<file path="src/rtl/gdcapture_pkg.sv">
// rtl/gdcapture_pkg.sv - shared GVRAM frame constants and helpers for the pixel capture path
package gdcapture_pkg;

  localparam int GVRAM_BYTES_PER_FRAME = 8000;
  localparam int GVRAM_ADDR_W          = 13;

  typedef logic [7:0] pix_byte_t;

  function automatic int unsigned wrap_inc(input int unsigned a, input int unsigned n);
    return (a == n - 1) ? 0 : a + 1;
  endfunction

endpackage

</file>
<file path="src/rtl/gdcapture_if.sv">
// rtl/gdcapture_if.sv - GVRAM write request bus between capture and arbiter
interface gdcapture_if #(
  parameter int ADDR_W = gdcapture_pkg::GVRAM_ADDR_W
);
  logic              WREQ;
  logic [7:0]        WDATA;
  logic [ADDR_W-1:0] WADDR;
  logic              WACK;

  modport master (output WREQ, output WDATA, output WADDR, input WACK);
  modport slave  (input WREQ, input WDATA, input WADDR, output WACK);
endinterface

</file>
<file path="src/rtl/gdcap_shift.sv">
// rtl/gdcap_shift.sv - LSB-first pixel shifter; flags each completed byte, clears in blanking
module gdcap_shift
  import gdcapture_pkg::*;
(
  input  logic      clk,
  input  logic      rst_n,
  input  logic      active,
  input  logic      pixen,
  input  logic      gdat,
  output logic      byte_done,
  output pix_byte_t byte_val
);

  pix_byte_t  sh_q, sh_d;
  logic [2:0] bcnt_q, bcnt_d;

  always_comb begin
    sh_d   = sh_q;
    bcnt_d = bcnt_q;
    if (!active) begin
      sh_d   = '0;
      bcnt_d = '0;
    end else if (pixen) begin
      sh_d   = {gdat, sh_q[7:1]};
      bcnt_d = bcnt_q + 3'd1;
    end
  end

  // Blanking wins over a coincident 8th strobe, so done is gated by active
  assign byte_done = active && pixen && (bcnt_q == 3'd7);
  assign byte_val  = {gdat, sh_q[7:1]};

  always_ff @(posedge clk or negedge rst_n) begin
    if (!rst_n) begin
      sh_q   <= '0;
      bcnt_q <= '0;
    end else begin
      sh_q   <= sh_d;
      bcnt_q <= bcnt_d;
    end
  end

endmodule

</file>
<file path="src/rtl/gdcapture.sv">
// rtl/gdcapture.sv - pixel stream to GVRAM byte writes: holding register, frame address, overrun, frame-done
module gdcapture
  import gdcapture_pkg::*;
#(
  parameter int BYTES_PER_FRAME = GVRAM_BYTES_PER_FRAME,
  parameter int ADDR_W          = GVRAM_ADDR_W
)(
  input  logic CLK,
  input  logic nRST,
  input  logic nHBLANK,
  input  logic nVBLANK,
  input  logic PIXEN,
  input  logic GDAT,
  input  logic OVRCLR,
  output logic OVR,
  output logic FDONE,
  gdcapture_if.master wr
);

  logic      byte_done;
  pix_byte_t byte_val;

  gdcap_shift u_shift (
    .clk       (CLK),
    .rst_n     (nRST),
    .active    (nHBLANK && nVBLANK),
    .pixen     (PIXEN),
    .gdat      (GDAT),
    .byte_done (byte_done),
    .byte_val  (byte_val)
  );

  logic [ADDR_W-1:0] acnt_q, acnt_d;
  logic              wreq_q, wreq_d;
  pix_byte_t         wdata_q, wdata_d;
  logic [ADDR_W-1:0] waddr_q, waddr_d;
  logic              ovr_q, ovr_d;
  logic              vbl_q, vbl_d;
  logic              fdone_q, fdone_d;
  logic              ovr_set;

  always_comb begin
    acnt_d  = acnt_q;
    wreq_d  = wreq_q;
    wdata_d = wdata_q;
    waddr_d = waddr_q;
    ovr_set = 1'b0;

    if (!nVBLANK) begin
      acnt_d = '0;
    end else if (byte_done) begin
      acnt_d = ADDR_W'(wrap_inc(32'(acnt_q), 32'(BYTES_PER_FRAME)));
    end

    // A new byte may replace the pending one only if the arbiter takes it this cycle
    if (byte_done) begin
      if (!wreq_q || wr.WACK) begin
        wreq_d  = 1'b1;
        wdata_d = byte_val;
        waddr_d = acnt_q;
      end else begin
        ovr_set = 1'b1;
      end
    end else if (wreq_q && wr.WACK) begin
      wreq_d = 1'b0;
    end

    ovr_d = ovr_q;
    if (ovr_set) begin
      ovr_d = 1'b1;
    end else if (OVRCLR) begin
      ovr_d = 1'b0;
    end

    vbl_d   = nVBLANK;
    fdone_d = vbl_q && !nVBLANK;
  end

  always_ff @(posedge CLK or negedge nRST) begin
    if (!nRST) begin
      acnt_q  <= '0;
      wreq_q  <= 1'b0;
      wdata_q <= '0;
      waddr_q <= '0;
      ovr_q   <= 1'b0;
      vbl_q   <= 1'b1;
      fdone_q <= 1'b0;
    end else begin
      acnt_q  <= acnt_d;
      wreq_q  <= wreq_d;
      wdata_q <= wdata_d;
      waddr_q <= waddr_d;
      ovr_q   <= ovr_d;
      vbl_q   <= vbl_d;
      fdone_q <= fdone_d;
    end
  end

  assign wr.WREQ  = wreq_q;
  assign wr.WDATA = wdata_q;
  assign wr.WADDR = waddr_q;
  assign OVR      = ovr_q;
  assign FDONE    = fdone_q;

endmodule

</file>
<file path="src/flat_wrapper.sv">
// flat-port wrapper written by rule: the top's interface ports become plain ports
module gdcapture_flat import gdcapture_pkg::*;
#(
  parameter int BYTES_PER_FRAME = GVRAM_BYTES_PER_FRAME,
  parameter int ADDR_W          = GVRAM_ADDR_W
)
  (CLK, nRST, nHBLANK, nVBLANK, PIXEN, GDAT, OVRCLR, OVR, FDONE, wr_WREQ, wr_WDATA, wr_WADDR, wr_WACK);
  gdcapture_if #(.ADDR_W(ADDR_W)) wr_i ();
  input  logic CLK;
  input  logic nRST;
  input  logic nHBLANK;
  input  logic nVBLANK;
  input  logic PIXEN;
  input  logic GDAT;
  input  logic OVRCLR;
  output logic OVR;
  output logic FDONE;
  output wire logic [$bits(wr_i.WREQ)-1:0] wr_WREQ;
  output wire logic [$bits(wr_i.WDATA)-1:0] wr_WDATA;
  output wire logic [$bits(wr_i.WADDR)-1:0] wr_WADDR;
  input wire logic [$bits(wr_i.WACK)-1:0] wr_WACK;
  assign wr_WREQ = wr_i.WREQ;
  assign wr_WDATA = wr_i.WDATA;
  assign wr_WADDR = wr_i.WADDR;
  assign wr_i.WACK = wr_WACK;
  gdcapture #(.BYTES_PER_FRAME(BYTES_PER_FRAME), .ADDR_W(ADDR_W)) u_core (.CLK(CLK), .nRST(nRST), .nHBLANK(nHBLANK), .nVBLANK(nVBLANK), .PIXEN(PIXEN), .GDAT(GDAT), .OVRCLR(OVRCLR), .OVR(OVR), .FDONE(FDONE), .wr(wr_i));
endmodule
</file>
<file path="config.mk">
export PLATFORM = asap7
export DESIGN_NAME = gdcapture_flat
export DESIGN_NICKNAME = d
export VERILOG_FILES = /design/src/rtl/gdcapture_pkg.sv /design/src/rtl/gdcapture_if.sv /design/src/rtl/gdcap_shift.sv /design/src/rtl/gdcapture.sv /design/src/flat_wrapper.sv
export SDC_FILE = /design/constraint.sdc
export NUM_CORES = 1
export LEC_CHECK = 0
export ABC_CLOCK_PERIOD_IN_PS = 1190
export BUFFER_PORTS_ARGS = -buffer_cell BUFx2_ASAP7_75t_R
export CAP_MARGIN = 20
export CORE_ASPECT_RATIO = 0.9
export CORE_UTILIZATION = 30
export CORNER = TC
export CTS_CLUSTER_SIZE = 28
export DETAILED_ROUTE_END_ITERATION = 7
export MAX_ROUTING_LAYER = M5
export PLACE_DENSITY = 0.51
export SYNTH_ARGS = -nofsm -noshare
export SYNTH_HDL_FRONTEND = slang
export SYNTH_HIERARCHICAL = 1
export SYNTH_MINIMUM_KEEP_SIZE = 0
export SYNTH_SLANG_ARGS = --single-unit
export TNS_END_PERCENT = 10
</file>
<file path="constraint.sdc">
# times in ps, capacitances in fF
create_clock -name CLK -period 1190 [get_ports CLK]
set_clock_uncertainty 10 [all_clocks]
set_input_delay 238 -clock CLK [delete_from_list [all_inputs] [get_ports CLK]]
set_output_delay 238 -clock CLK [all_outputs]
set_load 10 [all_outputs]
</file>
==> impl_results.md <==
- FMAX: approximately 1700 MHz
- Fin. max-slew vios: 0
- Worst path arrival time: 626 ps
- Layout area overhead: 18.8%
- Final ANT Viol Nets: 0
- Syn Inst Count: about 220
- Routed M2 length: roughly 240 um
- Worst-path clk slew: 27 ps
- Sink Count: 48
- Worst hold endpoint: u_core/FDONE
- Sequential share of the synthesized area: 55.5%
- Starting density of the core: 30.8%
- Root buffer cell: BUFx4
- Critical path capture point type: register
- HPWL after DPL: about 370 um
- Setup Viol. Count Final: 0
- Detailed Route WL: around 540 um
- Die H: between 10 and 15 um
- Vias in the first global route: 1914
- Drt drc: 0
- Slew HR: a little over a fifth
- Die area: 155 sq um
- CP top delay family: simple AND/OR/NAND/NOR gates
- H-tree depth: 2
- Hold Fails Final Rpt: 0
- CTS max path bufs: 2
- Leak: about 28 nW
- Crit path max-delay cell type: NOR2x1
- Row Count: 36
- Post-synthesis compound-gate area fraction: 15.2%
- Hold_sp: u_core/vbl_q
- Setup TNS: 0 ps
- Critical Path Max Stage Delay: 129 ps
- Drt wl/cell: 1.49 um
- Crit path buf inv count: 2
- Top FF cell, synth: DFFASRHQNx1
- Hold_buf cts: 0
- Chip width: approximately 13 um
- M4 WL: 33 um
- First-pass GRT wire length: between 900 and 1000 um
- I/O Pins: 32
- Synth warnings: 34
- Async set-reset flop share out of synthesis: 100%
- Crit share post-route: ~50%
- Worst R2R End: u_core/wr.WDATA[7]
- CP Max Fanout: 32
- Avg Vias per Cell: approximately 5.5
- MaxCap Viol Count: 0
- Worst slew pin tran: 252 ps
- Synth Cell Area: ~33 sq um
- CP Launch Type: primary input
- PD cells: roughly 1600 nW/um^2
- Library cells used by synthesis: 26
- DRT Pass-1 Iters: 2
- Routability cong.: 0.518
- DR vias: 1999
- Kind of critical path: primary input to register
- Final Net Count: about 300
- Final min period: just under 600 ps
- Min Hold Slack: 43.2 ps
- Post-cts gate resize count: 0
- Overall power: 0.0000642 W
- Share of cells above drive strength 1: around a third
- Hold path cells: 1
- Worst r2r src: u_core/u_shift/bcnt_q[2]
- RSZ-0062 raised after global routing: false
- WL M3: 244 um
- Most used cell, CP: AND2x2
- Seq cells post-synth: between 40 and 50
- HP Class: register to register
- DRT iter0 DRCs: 41
- CTS tree: done
- XOR/XNOR Fraction of Synth Area: 1.96%
- ANT cells: 0
- Maximum vdd drop: 494 uV
- WP data required: about 1200 ps
- Reg2Reg Depth: 7
- Syn Area/Cell: between 0.15 and 0.2 sq um
- I/O Buffers: 31
- Simple logic cell fraction of the synthesized area: 17.6%
- GR Util All Layers: under 10%
- Later-pin clock latency in the skew report: 58 ps
- Synthesized-area fraction occupied by adder cells: 0%
- CTS Buf Count: 5
- Outcome: finished, final reports clean
- Sequence of cells on the critical path: BUFx2 -> AND2x2 -> AND2x2 -> AND4x2 -> INVx1 -> NOR2x1 -> AND2x2 -> AO21x1
- Largest family of logic cells by synthesized area: simple AND/OR/NAND/NOR gates
- Total grt overflow: 0
- Core area: 107 sq um
- R2r setup slk: ~800 ps
- Post-CTS Setup Repair Bufs: 0
- Largest net degree at the start of global routing: slightly below 50
-- per-stage QoR --
stage | setup WS, ps | util [%] | area, sq um | instances
final | 593 | 36.5 | 38.9 | 361
after global routing | 572 | 36.5 | 38.9 | 361
after CTS | 591 | 36.5 | 38.9 | 361
after detailed placement | 528 | 35.5 | 37.8 | 353
after global placement | 539 | 35.5 | 37.8 | 353
after floorplan | 638 | - | 34.8 | 263
-- report_power, final --
group | leakage, nW | total [W] | internal (W) | switching [W]
sequential | 6.84 | 0.0000271 | 0.0000268 | 0.000000268
combinational | 19.7 | 0.00000460 | 0.00000111 | 0.00000347
clock | 1.45 | 0.0000325 | 0.0000175 | 0.0000151
total | 28.0 | 0.0000642 | 0.0000454 | 0.0000188
-- Yosys cell counts, types with 2 or more instances --
| library cell | n | area (sq um) |
|---|---|---|
| DFFASRHQNx1 | 48 | 18.2 |
| INVx1 | 39 | 1.71 |
| NAND2x1 | 20 | 1.75 |
| OA21x2 | 16 | 1.63 |
| AND2x2 | 14 | 1.22 |
| OA211x2 | 11 | 1.28 |
| AO21x1 | 9 | 0.787 |
| BUFx2 | 8 | 0.583 |
| OR3x1 | 8 | 0.700 |
| OAI21x1 | 7 | 0.816 |
| AND3x1 | 6 | 0.525 |
| OR4x1 | 6 | 0.612 |
| NOR2x1 | 4 | 0.350 |
| OR2x2 | 3 | 0.262 |
| AND5x1 | 2 | 0.233 |
| BUFx3 | 2 | 0.175 |
| BUFx6f | 2 | 0.292 |
| TIEHIx1 | 2 | 0.0875 |
| XNOR2x2 | 2 | 0.321 |
| XOR2x2 | 2 | 0.321 |
-- state kept, by name, indices dropped and copies added, names as in the netlist --
| signal | cells |
|---|---|
| u_core/OVR | 1 |
| u_core/u_shift/bcnt_q | 3 |
| u_core/acnt_q | 13 |
| u_core/u_shift/sh_q | 7 |
| u_core/FDONE | 1 |
| u_core/wr.WREQ | 1 |
| u_core/wr.WDATA | 8 |
| u_core/vbl_q | 1 |
| u_core/wr.WADDR | 13 |
-- how the worst max path moves through the flow --
stage / start / to / slack [ps] / cells past startpoint
6_report: nVBLANK / u_core/wr.WDATA[7] / 593 / 8
3_3_place_gp: nVBLANK / u_core/wr.WDATA[7] / 539 / 8
5_1_grt: nVBLANK / u_core/wr.WDATA[7] / 572 / 8
3_5_place_dp: nVBLANK / u_core/wr.WDATA[7] / 528 / 8
2_1_floorplan: nVBLANK / u_core/acnt_q[10] / 638 / 10
4_1_cts: nVBLANK / u_core/wr.WDATA[7] / 591 / 8
-- layout by cell type, fill, tap and decap left out --
cell / instances
DFFASRHQNx1: 48
TIEHIx1: 48
INVx1: 39
XNOR2x2: 2
AO22x1: 1
OA21x2: 16
OR4x1: 6
INVx4: 1
AND4x2: 1
OAI21x1: 7
AO21x1: 9
OR2x2: 3
XOR2x2: 2
AND5x1: 2
NAND2x1: 20
AND3x1: 6
NOR2x1: 4
AO21x2: 1
AND2x2: 14
BUFx10: 2
BUFx2: 31
OR3x1: 8
BUFx4: 5
AO211x2: 1
BUFx8: 1
OA211x2: 11
-- logic make-up (layout without fill, tap and decap cells) --
family | Yosys count | count (layout)
compound gates | 46 | 46
xor+xnor | 4 | 4
buf+inv | 53 | 79
flops | 48 | 48
other cells | 2 | 48
simple gates | 64 | 64
-- layer usage --
layer | vias to the layer above | track usage, % | part of all wire [%]
M1 | 782 | - | -
M7 | - | - | 0
M5 | 0 | 1.72 | 3.9
M4 | 22 | 1.46 | 6.1
M3 | 77 | 8.62 | 45
M2 | 1118 | 10.9 | 45
M6 | 0 | - | 0
-- cell type report --
cell class / count / area (sq um)
fillers: 541 / 67.6
flip-flops and latches: 48 / 18.2
multi-input cells: 114 / 11.4
repair buffers: 31 / 2.26
well taps: 72 / 2.10
tie cells: 48 / 2.10
inverters: 40 / 1.79
clock buffers: 8 / 1.09
(Power assumes the default switching activity.)
